<file path="src/rtl/mem_ctrl_pkg.sv">
// Shared definitions for the memory access controller: the FSM state
// encoding, data_memory mode constants and the latency counter width.
package mem_ctrl_pkg;

  typedef enum logic [2:0] {
    IDLE     = 3'd0,
    WR_BEAT  = 3'd1,
    RD_ISSUE = 3'd2,
    RD_WAIT  = 3'd3,
    RD_RESP  = 3'd4
  } state_e;

  localparam logic MODE_WRITE = 1'b1;
  localparam logic MODE_READ  = 1'b0;

  // Two bits cover a wait of READ_LAT - 1 = 0..3 cycles.
  localparam int LAT_CNT_W = 2;

  // Value loaded into the latency counter when a read address is issued.
  function automatic logic [LAT_CNT_W-1:0] lat_load_value(input int read_lat);
    return LAT_CNT_W'(read_lat - 1);
  endfunction

endpackage

</file>
<file path="src/rtl/mem_lat_counter.sv">
// Loadable down-counter that times the wait between presenting a read
// address and the memory data being valid. Stops at zero.
module mem_lat_counter
  import mem_ctrl_pkg::*;
#(
  parameter int CNT_W = LAT_CNT_W
) (
  input  logic             clk,
  input  logic             rst,
  input  logic             load,
  input  logic [CNT_W-1:0] load_val,
  input  logic             dec,
  output logic             zero
);

  logic [CNT_W-1:0] count_d;
  logic [CNT_W-1:0] count_q;

  // Load has priority over decrement; decrement never goes below zero.
  always_comb begin
    count_d = count_q;
    if (load) begin
      count_d = load_val;
    end else if (dec && (count_q != '0)) begin
      count_d = count_q - 1'b1;
    end
  end

  // Counter register, cleared by the asynchronous active-low reset.
  always_ff @(posedge clk or negedge rst) begin
    if (!rst) begin
      count_q <= '0;
    end else begin
      count_q <= count_d;
    end
  end

  assign zero = (count_q == '0);

endmodule

</file>
<file path="src/rtl/mem_access_ctrl.sv">
// Burst controller in front of a single-port data_memory. Accepts 1..4 beat
// read or write bursts, streams write beats straight into the memory and
// returns read beats one at a time through a valid/ready response port.
module mem_access_ctrl
  import mem_ctrl_pkg::*;
#(
  parameter int DATA_W   = 8,
  parameter int ADDR_W   = 8,
  parameter int READ_LAT = 1
) (
  input  logic              clk,
  input  logic              rst,
  input  logic              req_valid,
  output logic              req_ready,
  input  logic              req_write,
  input  logic [ADDR_W-1:0] req_addr,
  input  logic [1:0]        req_len,
  input  logic [DATA_W-1:0] wr_data,
  input  logic              wr_valid,
  output logic              wr_ready,
  output logic [DATA_W-1:0] rsp_data,
  output logic              rsp_valid,
  input  logic              rsp_ready,
  output logic              busy,
  output logic [ADDR_W-1:0] mem_address,
  output logic [DATA_W-1:0] mem_data_in,
  output logic              mem_rd_wrt_mode,
  input  logic [DATA_W-1:0] mem_data_out
);

  state_e            state_d, state_q;
  logic [ADDR_W-1:0] cur_addr_d, cur_addr_q;
  logic [1:0]        beats_left_d, beats_left_q;
  logic [DATA_W-1:0] rsp_data_d, rsp_data_q;
  logic              lat_load;
  logic              lat_dec;
  logic              lat_zero;

  mem_lat_counter #(
    .CNT_W (LAT_CNT_W)
  ) u_lat_counter (
    .clk      (clk),
    .rst      (rst),
    .load     (lat_load),
    .load_val (lat_load_value(READ_LAT)),
    .dec      (lat_dec),
    .zero     (lat_zero)
  );

  // Next-state logic: burst bookkeeping, address stepping and read capture.
  always_comb begin
    state_d      = state_q;
    cur_addr_d   = cur_addr_q;
    beats_left_d = beats_left_q;
    rsp_data_d   = rsp_data_q;
    lat_load     = 1'b0;
    lat_dec      = 1'b0;
    unique case (state_q)
      IDLE: begin
        if (req_valid) begin
          cur_addr_d   = req_addr;
          beats_left_d = req_len;
          state_d      = req_write ? WR_BEAT : RD_ISSUE;
        end
      end
      WR_BEAT: begin
        if (wr_valid) begin
          cur_addr_d = cur_addr_q + 1'b1;
          if (beats_left_q == 2'd0) begin
            state_d = IDLE;
          end else begin
            beats_left_d = beats_left_q - 1'b1;
          end
        end
      end
      RD_ISSUE: begin
        lat_load = 1'b1;
        state_d  = RD_WAIT;
      end
      RD_WAIT: begin
        if (lat_zero) begin
          rsp_data_d = mem_data_out;
          state_d    = RD_RESP;
        end else begin
          lat_dec = 1'b1;
        end
      end
      RD_RESP: begin
        if (rsp_ready) begin
          cur_addr_d = cur_addr_q + 1'b1;
          if (beats_left_q == 2'd0) begin
            state_d = IDLE;
          end else begin
            beats_left_d = beats_left_q - 1'b1;
            state_d      = RD_ISSUE;
          end
        end
      end
      default: begin
        state_d = IDLE;
      end
    endcase
  end

  // State registers; reset drops any burst in flight and returns to IDLE.
  always_ff @(posedge clk or negedge rst) begin
    if (!rst) begin
      state_q      <= IDLE;
      cur_addr_q   <= '0;
      beats_left_q <= '0;
      rsp_data_q   <= '0;
    end else begin
      state_q      <= state_d;
      cur_addr_q   <= cur_addr_d;
      beats_left_q <= beats_left_d;
      rsp_data_q   <= rsp_data_d;
    end
  end

  // Write strobe follows wr_valid only while a write beat is expected, so a
  // reset or any other state can never issue a memory write.
  assign req_ready       = (state_q == IDLE);
  assign busy            = (state_q != IDLE);
  assign wr_ready        = (state_q == WR_BEAT);
  assign mem_rd_wrt_mode = ((state_q == WR_BEAT) && wr_valid) ? MODE_WRITE : MODE_READ;
  assign mem_data_in     = (state_q == WR_BEAT) ? wr_data : '0;
  assign mem_address     = cur_addr_q;
  assign rsp_valid       = (state_q == RD_RESP);
  assign rsp_data        = rsp_data_q;

endmodule

</file>
<file path="config.mk">
export PLATFORM = asap7
export DESIGN_NAME = mem_access_ctrl
export DESIGN_NICKNAME = d
export VERILOG_FILES = /design/src/rtl/mem_ctrl_pkg.sv /design/src/rtl/mem_lat_counter.sv /design/src/rtl/mem_access_ctrl.sv
export SDC_FILE = /design/constraint.sdc
export NUM_CORES = 1
export LEC_CHECK = 0
export BUFFER_PORTS_ARGS = -buffer_cell BUFx4_ASAP7_75t_R
export CAP_MARGIN = 30
export CORE_MARGIN = 2
export CORE_UTILIZATION = 51
export CORNER = TC
export DETAILED_ROUTE_END_ITERATION = 7
export PLACE_DENSITY_LB_ADDON = 0.25
export SYNTH_ARGS = -nofsm -noshare
export SYNTH_HDL_FRONTEND = slang
export SYNTH_HIERARCHICAL = 1
export SYNTH_MINIMUM_KEEP_SIZE = 0
export SYNTH_SLANG_ARGS = --single-unit
</file>
<file path="constraint.sdc">
# times in ps, capacitances in fF
create_clock -name clk -period 331 [get_ports clk]
set_input_delay 33.1 -clock clk [delete_from_list [all_inputs] [get_ports clk]]
set_output_delay 33.1 -clock clk [all_outputs]
set_load 2 [all_outputs]
</file>
==> results.py, run 1 <==
metrics = {
    "run_status": {
        "status": "finished clean",
    },
    "final_layout": {
        "antenna_cells": 0,
        "nets": 281,
        "drive_above_1_share": 0.460,
        "area_growth_pct": 38.9,
        "stdcell_area_um2": 29.5,
    },
    "detailed_routing": {
        "route.m3.wl_um": 240,
        "m2_length_um": 165,
        "avgViaCountPerCell": 5.95,
        "drt.antenna.violating_nets": 0,
        "drt_wl_total_um": 502,
        "drt_iter0_drc": 33,
        "drt-wirelength-per-cell_um": 1.71,
        "wl_m4_um": 51,
        "vias": 1750,
        "drc": 0,
        "drt_first_pass_iters": 3,
    },
    "timing": {
        "layout_setup_ws_ps": 32.4,
        "setup_viol": 0,
        "final-max-slew-violation-count": 0,
        "rsz0062_at_grt": "no",
        "finalHoldViolCount": 0,
        "clock-skew-final_ps": 4.89,
        "max-slew-margin-rel": 0.664,
        "fin_crit_ps": 299,
        "setup_tns_ps": 0,
        "tightest_slew_ps": 108,
        "post-route-period-util": 0.902,
        "max_freq_mhz": 3350,
    },
    "clock_tree": {
        "cts_sinks": 23,
        "clockRootBuffer": "BUFx2",
        "cts_tree": "built",
        "clkLatencyLatePin_ps": 49,
        "cts.htree.levels": 1,
        "cts_buffer_depth": 2,
        "cts_buffers": 3,
        "clk_pin_slew_worst_paths_ps": 38,
    },
    "floorplanning": {
        "initial_core_util": 0.538,
        "core-area_um2": 39.6,
        "die_w_um": 10.5,
        "die_h_um": 10.5,
        "ios": 61,
        "fp-row-count": 23,
        "dieArea_um2": 109,
    },
    "job": {
        "cap_violations": 0,
    },
    "power_and_ir_drop": {
        "p_leak_nw": 23.0,
        "ir_drop_v": 0.00676,
        "p_total_w": 0.000584,
        "powerDensity_mw_per_mm2": 19800,
    },
    "logic_synthesis": {
        "async_flop_share": 1.00,
        "syn_inst": 166,
        "synth_common_cells": "INVx1, AND2x2, DFFASRHQNx1",
        "synth_most_common_cell": "INVx1",
        "synth_area_per_cell_um2": 0.128,
        "synth_top_area_frac": 0.410,
        "yosysTopAreaCell": "DFFASRHQNx1",
        "synth.area.top_cells": "DFFASRHQNx1, AND2x2, AO21x1, INVx1, OA21x2",
        "synthFlopType": "DFFASRHQNx1",
        "synth_cell_types": 31,
        "synth_seq_cells": 23,
        "ys_warn_count": 33,
        "ys_seq_area_frac": 0.410,
        "syn_area_um2": 21.3,
    },
    "critical_path": {
        "critical_path_class": "reg -> out",
        "cp-startpoint": "state_q[2]",
        "endpoint": "mem_data_in[0]",
        "worstRegToRegCells": 5,
        "crit_path_end_kind": "primary output",
        "cp-start-kind": "register",
        "cp_data_arrival_time_ps": 265,
        "r2r-end": "mem_address[7]",
        "crit_fanout": 13,
        "rrSetupSlack_ps": 33,
        "r2r_start": "state_q[2]",
        "cp.required_ps": 298,
    },
    "min_path": {
        "holdCritStartpoint": "mem_data_out[6]",
        "hold_path_class": "in -> reg",
    },
    "placement": {
        "port_buffers": 60,
        "dpl_cell_area_um2": 29.0,
        "gp_routability_congestion": 0.534,
        "place_ws_ps": 41.4,
        "dp_hpwl_um": 417,
    },
    "grt": {
        "grt_overflow": 0,
        "use_m3": 0.113,
        "track_usage": 0.0571,
        "top_usage_layer": "M3",
        "grt_max_degree": 23,
        "grtUsagem2": 0.107,
        "use_m4": 0.0259,
        "grt_pass1_wl_um": 811,
        "grt_pass1_vias": 1649,
    },
}
==> how the worst min path moves through the flow <==
stage                                  to  slack (ps)  depth (start not counted)
final                         rsp_data[6]           5                          2
after floorplan           beats_left_q[0]          12                          0
after CTS                     rsp_data[6]           3                          2
after global placement     mem_address[0]          45                          1
after detailed placement   mem_address[0]          45                          1
after global routing          rsp_data[1]         0.3                          2
==> flip-flops by register name (all words and copies together), names as in the netlist <==
name / count
state_q: 3
rsp_data: 8
u_lat_counter/count_q: 2
beats_left_q: 2
mem_address: 8
==> placed cells by master, fill, tap and decap left out <==
master / count
AO32x1: 3
DFFASRHQNx1: 23
BUFx3: 2
TIEHIx1: 23
BUFx2: 7
XOR2x2: 1
OA211x2: 3
AO21x2: 1
BUFx4: 60
NAND2x1: 3
OA21x2: 7
AND2x2: 24
INVx2: 3
AO221x2: 1
OAI21x1: 4
AND4x1: 2
INVx1: 26
AO22x1: 2
AND3x1: 8
OA22x2: 1
AOI22x1: 2
OR2x2: 2
OR3x1: 7
AOI21x1: 4
AND3x4: 1
OR4x1: 2
AOI211x1: 2
TIELOx1: 2
AO21x1: 19
NOR2x1: 2
AO22x2: 1
==> cell families (layout without fill, tap and decap cells) <==
family | count (synthesis) | in the layout | share of synthesized area
XOR/XNOR | 1 | 1 | 0.00754
flip-flops | 23 | 23 | 0.410
other | 3 | 25 | 0.00617
buffers and inverters | 38 | 98 | 0.101
AO/OA/AOI/OAI | 50 | 50 | 0.257
AND/OR/NAND/NOR | 51 | 51 | 0.218
==> layout make-up <==
cell class,count,area (µm²)
clock buffer,4,0.292
timing repair buffer,65,6.52
tap,46,1.34
tie,25,1.09
sequential,23,8.72
fill,206,10.0
inverter,29,1.31
multi-input combinational,102,10.3
==> power by group <==
| group | internal (W) | switching (W) | leakage (nW) |
|---|---|---|---|
| registers | 0.000137 | 0.0000424 | 3.98 |
| clock network | 0.0000124 | 0.0000240 | 0.273 |
| logic | 0.000201 | 0.000167 | 18.7 |
| total | 0.000351 | 0.000233 | 23.0 |
==> per-layer routing <==
metal,share of wire,vias to the layer above
M1,-,688
M6,0,0
M4,0.10,43
M5,0.090,0
M2,0.33,903
M3,0.48,116
M7,0,-
==> through the flow <==
step / util / hold slack, ps / instances
2_1_floorplan: - / 11.9 / 188
3_5_place_dp: 0.734 / 44.9 / 287
3_3_place_gp: 0.734 / 45.0 / 287
4_1_cts: 0.747 / 3.31 / 294
6_report: 0.747 / 5.24 / 294
5_1_grt: 0.747 / 0.276 / 294
==> worst max-delay path, cell delays in order (launching register included) <==
cell and delay, ps:
DFFASRHQNx1 103, AND3x4 60, AND2x2 24, BUFx4 26
==> timing repair <==
item	CTS	global route
endpoints found under the hold margin	23	0
hold buffers	3	0
setup buffers	0	0
gates resized for setup	0	0
endpoints found under the setup margin	0	0
Power figures use the tool's default switching activity.
==> inputs of run 2 (changes only) <==
CORE_UTILIZATION = 40   (was 51)
clock period = 320 ps   (was 331 ps; I/O delays follow)
==> results.py, run 2 (synthesis gave the netlist of run 1 again) <==
metrics = {
    "run_status": {
        "status": "finished clean",
    },
    "timing": {
        "finalHoldViolCount": 0,
        "setup_viol": 0,
        "setup_tns_ps": 0,
        "max-slew-margin-rel": 0.667,
        "post-route-period-util": 0.923,
        "max_freq_mhz": 3390,
        "final-max-slew-violation-count": 0,
        "clock-skew-final_ps": 4.46,
        "rsz0062_at_grt": "no",
        "fin_crit_ps": 295,
        "tightest_slew_ps": 107,
    },
    "power_and_ir_drop": {
        "ir_drop_v": 0.00422,
        "p_switching_w": 0.000243,
        "powerDensity_mw_per_mm2": 20600,
        "combinationalPowerShare": 0.626,
        "p_total_w": 0.000620,
        "p_int_w": 0.000377,
        "p_leak_nw": 23.6,
        "power_frac_seq": 0.295,
        "swShare": 0.392,
        "pwr-share-clk": 0.079,
    },
    "detailed_routing": {
        "vias": 1738,
        "avgViaCountPerCell": 5.72,
        "drc": 0,
        "drt_iter0_drc": 51,
        "drt-wirelength-per-cell_um": 1.67,
        "drt_first_pass_iters": 4,
        "drt.antenna.violating_nets": 0,
        "drt_wl_total_um": 508,
    },
    "job": {
        "cap_violations": 0,
    },
    "floorplanning": {
        "dieArea_um2": 128,
        "initial_core_util": 0.419,
        "core-area_um2": 50.8,
        "die_h_um": 11.3,
        "die_w_um": 11.3,
        "fp-row-count": 26,
        "ios": 61,
    },
    "critical_path": {
        "cp-start-kind": "register",
        "cp_data_arrival_time_ps": 263,
        "endpoint": "mem_data_in[5]",
        "r2r_start": "state_q[0]",
        "crit_fanout": 13,
        "rrSetupSlack_ps": 31,
        "cp.required_ps": 288,
        "crit_path_end_kind": "primary output",
        "cp-startpoint": "state_q[0]",
        "worstRegToRegCells": 5,
        "r2r-end": "mem_address[3]",
        "critical_path_class": "reg -> out",
    },
    "clock_tree": {
        "cts_resized": 0,
        "clk_pin_slew_worst_paths_ps": 40,
        "clkLatencyLatePin_ps": 49,
        "cts.htree.levels": 1,
        "cts_buffer_depth": 2,
        "cts_sinks": 23,
        "cts_tree": "built",
        "cts_buffers": 3,
        "clockRootBuffer": "BUFx2",
    },
    "placement": {
        "gp_routability_congestion": 0.556,
        "port_buffers": 60,
        "dp_hpwl_um": 418,
    },
    "final_layout": {
        "regArea_um2": 8.72,
        "most-common-layout-cells": "BUFx4, INVx1, AND2x2",
        "multi_input_area_um2": 10.3,
        "antenna_cells": 0,
        "fillers": 278,
        "layout_commonest_cell": "BUFx4",
        "drive_above_1_share": 0.468,
        "area_growth_pct": 41.8,
        "nets": 285,
    },
    "grt": {
        "grt_pass1_vias": 1689,
        "grt_pass1_wl_um": 821,
        "grt_overflow": 0,
        "grt_max_degree": 19,
        "track_usage": 0.0502,
    },
    "min_path": {
        "hold_path_class": "in -> reg",
    },
}
## run 2: cell count changes in the layout (fill, tap and decap cells not counted), sizes merged
cell / delta
BUF: +4
## run 2: worst min path at each step
stage / startpoint / end / depth (start not counted)
floorplan: rst / beats_left_q[0] / 0
global placement: rst / mem_address[0] / 1
detailed placement: rst / mem_address[0] / 1
CTS: mem_data_out[6] / rsp_data[6] / 2
global route: mem_data_out[0] / rsp_data[0] / 2
finish: mem_data_out[5] / rsp_data[5] / 2
## run 2: stage by stage
step	setup slack, ps	cells	utilization	cell area, µm²	hold slack [ps]
final	24.8	304	0.594	30.2	2.61
after global routing	15.9	304	0.594	30.2	0.00628
after CTS	26.2	302	0.591	30.0	0.968
after detailed placement	42.9	295	0.578	29.4	44.7
after global placement	46.7	295	0.578	29.4	44.9
after floorplan	77.3	188	-	22.2	10.8
## run 2: area by class of cell
type                            instances  share of cell area
Multi-Input combinational cell        102               0.340
Sequential cell                        23               0.289
Timing Repair Buffer                   69               0.227
Tap cell                               52              0.0503
Inverter                               29              0.0435
Tie cell                               25              0.0362
Clock buffer                            4              0.0140
## run 2: repair_timing
action / in CTS / in global routing
setup buffers: 0 / 0
hold buffers: 3 / 2
endpoints found under the hold margin: 23 / 2
## run 2: per-layer routing
layer | up-vias | wire length (µm) | track usage
M1 | 696 | - | -
M7 | - | 0 | 0
M2 | 875 | 173 | 0.0992
M3 | 125 | 233 | 0.0962
M6 | 0 | 0 | 0
M4 | 42 | 62 | 0.0266
M5 | 0 | 39 | 0.0241
## run 2: worst max-delay path, cell delays in order (launching register included)
cell         delay [ps]
DFFASRHQNx1          90
INVx1                30
AND3x4               43
AND2x2               25
BUFx4                24
## run 2: power by group through the flow
stage                     logic [W]  clock network (W)  registers (W)
final                      0.000388          0.0000490       0.000183
after global routing       0.000408          0.0000523       0.000187
after CTS                  0.000390          0.0000501       0.000183
after detailed placement   0.000388                  0       0.000187
after global placement     0.000388                  0       0.000186
after floorplan            0.000301                  0       0.000174
==> inputs of run 3 (changes only) <==
REMOVE_ABC_BUFFERS = 1   (was not set)
==> results.py, run 3 (synthesis gave the netlist of run 1 again) <==
metrics = {
    "critical_path": {
        "cp_cell_sequence": "AND2x2 > AO21x1 > AOI22x1 > AO221x2 > OA21x2",
        "critical_path_class": "reg -> reg",
        "cp.required_ps": 354,
        "cp-start-kind": "register",
        "cp_data_arrival_time_ps": 325,
        "crit_path_end_kind": "register",
        "cpMaxStageDelayCell": "DFFASRHQNx1",
        "slowest_delay_ps": 97,
        "path_buf_inv": 0,
        "crit_fanout": 13,
        "critPathTopFamily": "compound AO/OA/AOI/OAI gates",
    },
    "run_status": {
        "status": "finished clean",
    },
    "final_layout": {
        "most-common-layout-cells": "BUFx4, INVx1, AND2x2",
        "antenna_cells": 0,
        "nets": 288,
        "area_growth_pct": 42.8,
        "fillers": 289,
        "layout_commonest_cell": "BUFx4",
        "drive_above_1_share": 0.475,
    },
    "timing": {
        "layout_setup_ws_ps": 29.6,
        "clock-skew-final_ps": 4.88,
        "finalHoldViolCount": 0,
        "setup_tns_ps": 0,
        "worst_hold_slack_ps": 2.35,
        "max-slew-margin-rel": 0.667,
        "rsz0062_at_grt": "no",
        "tightest_slew_ps": 106,
        "max_freq_mhz": 3440,
        "fin_crit_ps": 290,
        "setup_viol": 0,
        "final-max-slew-violation-count": 0,
        "post-route-period-util": 0.908,
    },
    "clock_tree": {
        "cts_tree": "built",
        "cts.htree.levels": 1,
        "cts_sinks": 23,
        "cts_buffers": 3,
        "cts_buffer_depth": 2,
        "clockRootBuffer": "BUFx2",
        "clk_pin_slew_worst_paths_ps": 42,
        "clkLatencyLatePin_ps": 49,
        "post-cts-setup-buffers": 0,
    },
    "placement": {
        "port_buffers": 60,
        "dp_hpwl_um": 412,
        "gp_routability_congestion": 0.540,
        "place_ws_ps": 40.6,
    },
    "job": {
        "cap_violations": 0,
    },
    "detailed_routing": {
        "avgViaCountPerCell": 5.83,
        "drc": 0,
        "drt_iter0_drc": 20,
        "vias": 1789,
        "drt.antenna.violating_nets": 0,
        "drt_first_pass_iters": 2,
        "drt-wirelength-per-cell_um": 1.67,
        "drt_wl_total_um": 514,
    },
    "min_path": {
        "hold_path_class": "in -> reg",
    },
    "floorplanning": {
        "die_h_um": 11.3,
        "die_w_um": 11.3,
        "ios": 61,
        "initial_core_util": 0.419,
        "core-area_um2": 50.8,
        "fp-row-count": 26,
        "dieArea_um2": 128,
    },
    "power_and_ir_drop": {
        "p_total_w": 0.000620,
        "ir_drop_v": 0.00471,
        "p_leak_nw": 23.8,
        "powerDensity_mw_per_mm2": 20400,
    },
    "grt": {
        "grt_max_degree": 15,
        "grt_pass1_vias": 1656,
        "track_usage": 0.0493,
        "grt_overflow": 0,
        "grt_pass1_wl_um": 811,
    },
}
-- run 3: changes by cell type in the layout (fill, tap and decap cells not counted), sizes merged --
cell  delta
BUF      +3
-- run 3: metal layers --
metal	GRT usage	part of all wire	wire length, µm
M2	0.107	0.37	189
M3	0.0821	0.41	210
M4	0.0330	0.15	79
M5	0.0214	0.068	35
M6	0	0	0
M7	0	0	0
-- run 3: path summary, 6_finish.rpt --
path	startpoint	to	slack, ps	cells after the start
setup / recovery	state_q[2]	mem_address[3]	30	5
hold / removal	mem_data_out[7]	rsp_data[7]	2	2
setup reg to reg	state_q[2]	mem_address[3]	30	5
hold reg to reg	mem_address[4]	mem_address[4]	68	1
max in group asynchronous	rst	state_q[2]	248	4
min in group asynchronous	rst	mem_address[3]	5	3
-- run 3: metrics by stage --
step,util,cells,instance area (µm²)
3_5_place_dp,0.578,295,29.4
5_1_grt,0.598,307,30.4
4_1_cts,0.591,302,30.0
3_3_place_gp,0.578,295,29.4
6_report,0.598,307,30.4
2_1_floorplan,-,179,21.4
-- run 3: where the power goes --
part	switching (W)	internal, W	leakage, nW
logic	0.000175	0.000212	19.3
clock network	0.0000271	0.0000228	0.512
registers	0.0000411	0.000142	3.98
total	0.000243	0.000377	23.8
-- run 3: final cells by class --
cell class	count	area (µm²)	share of cell area
Multi-Input combinational cell	102	10.3	0.338
Sequential cell	23	8.72	0.287
Timing Repair Buffer	72	7.06	0.232
Tap cell	52	1.52	0.0499
Inverter	29	1.31	0.0432
Tie cell	25	1.09	0.0360
Clock buffer	4	0.423	0.0139
-- run 3: repair_timing --
action	4_1_cts	5_1_grt
hold endpoints to repair	23	5
hold buffers	3	5
gates resized for setup	0	0
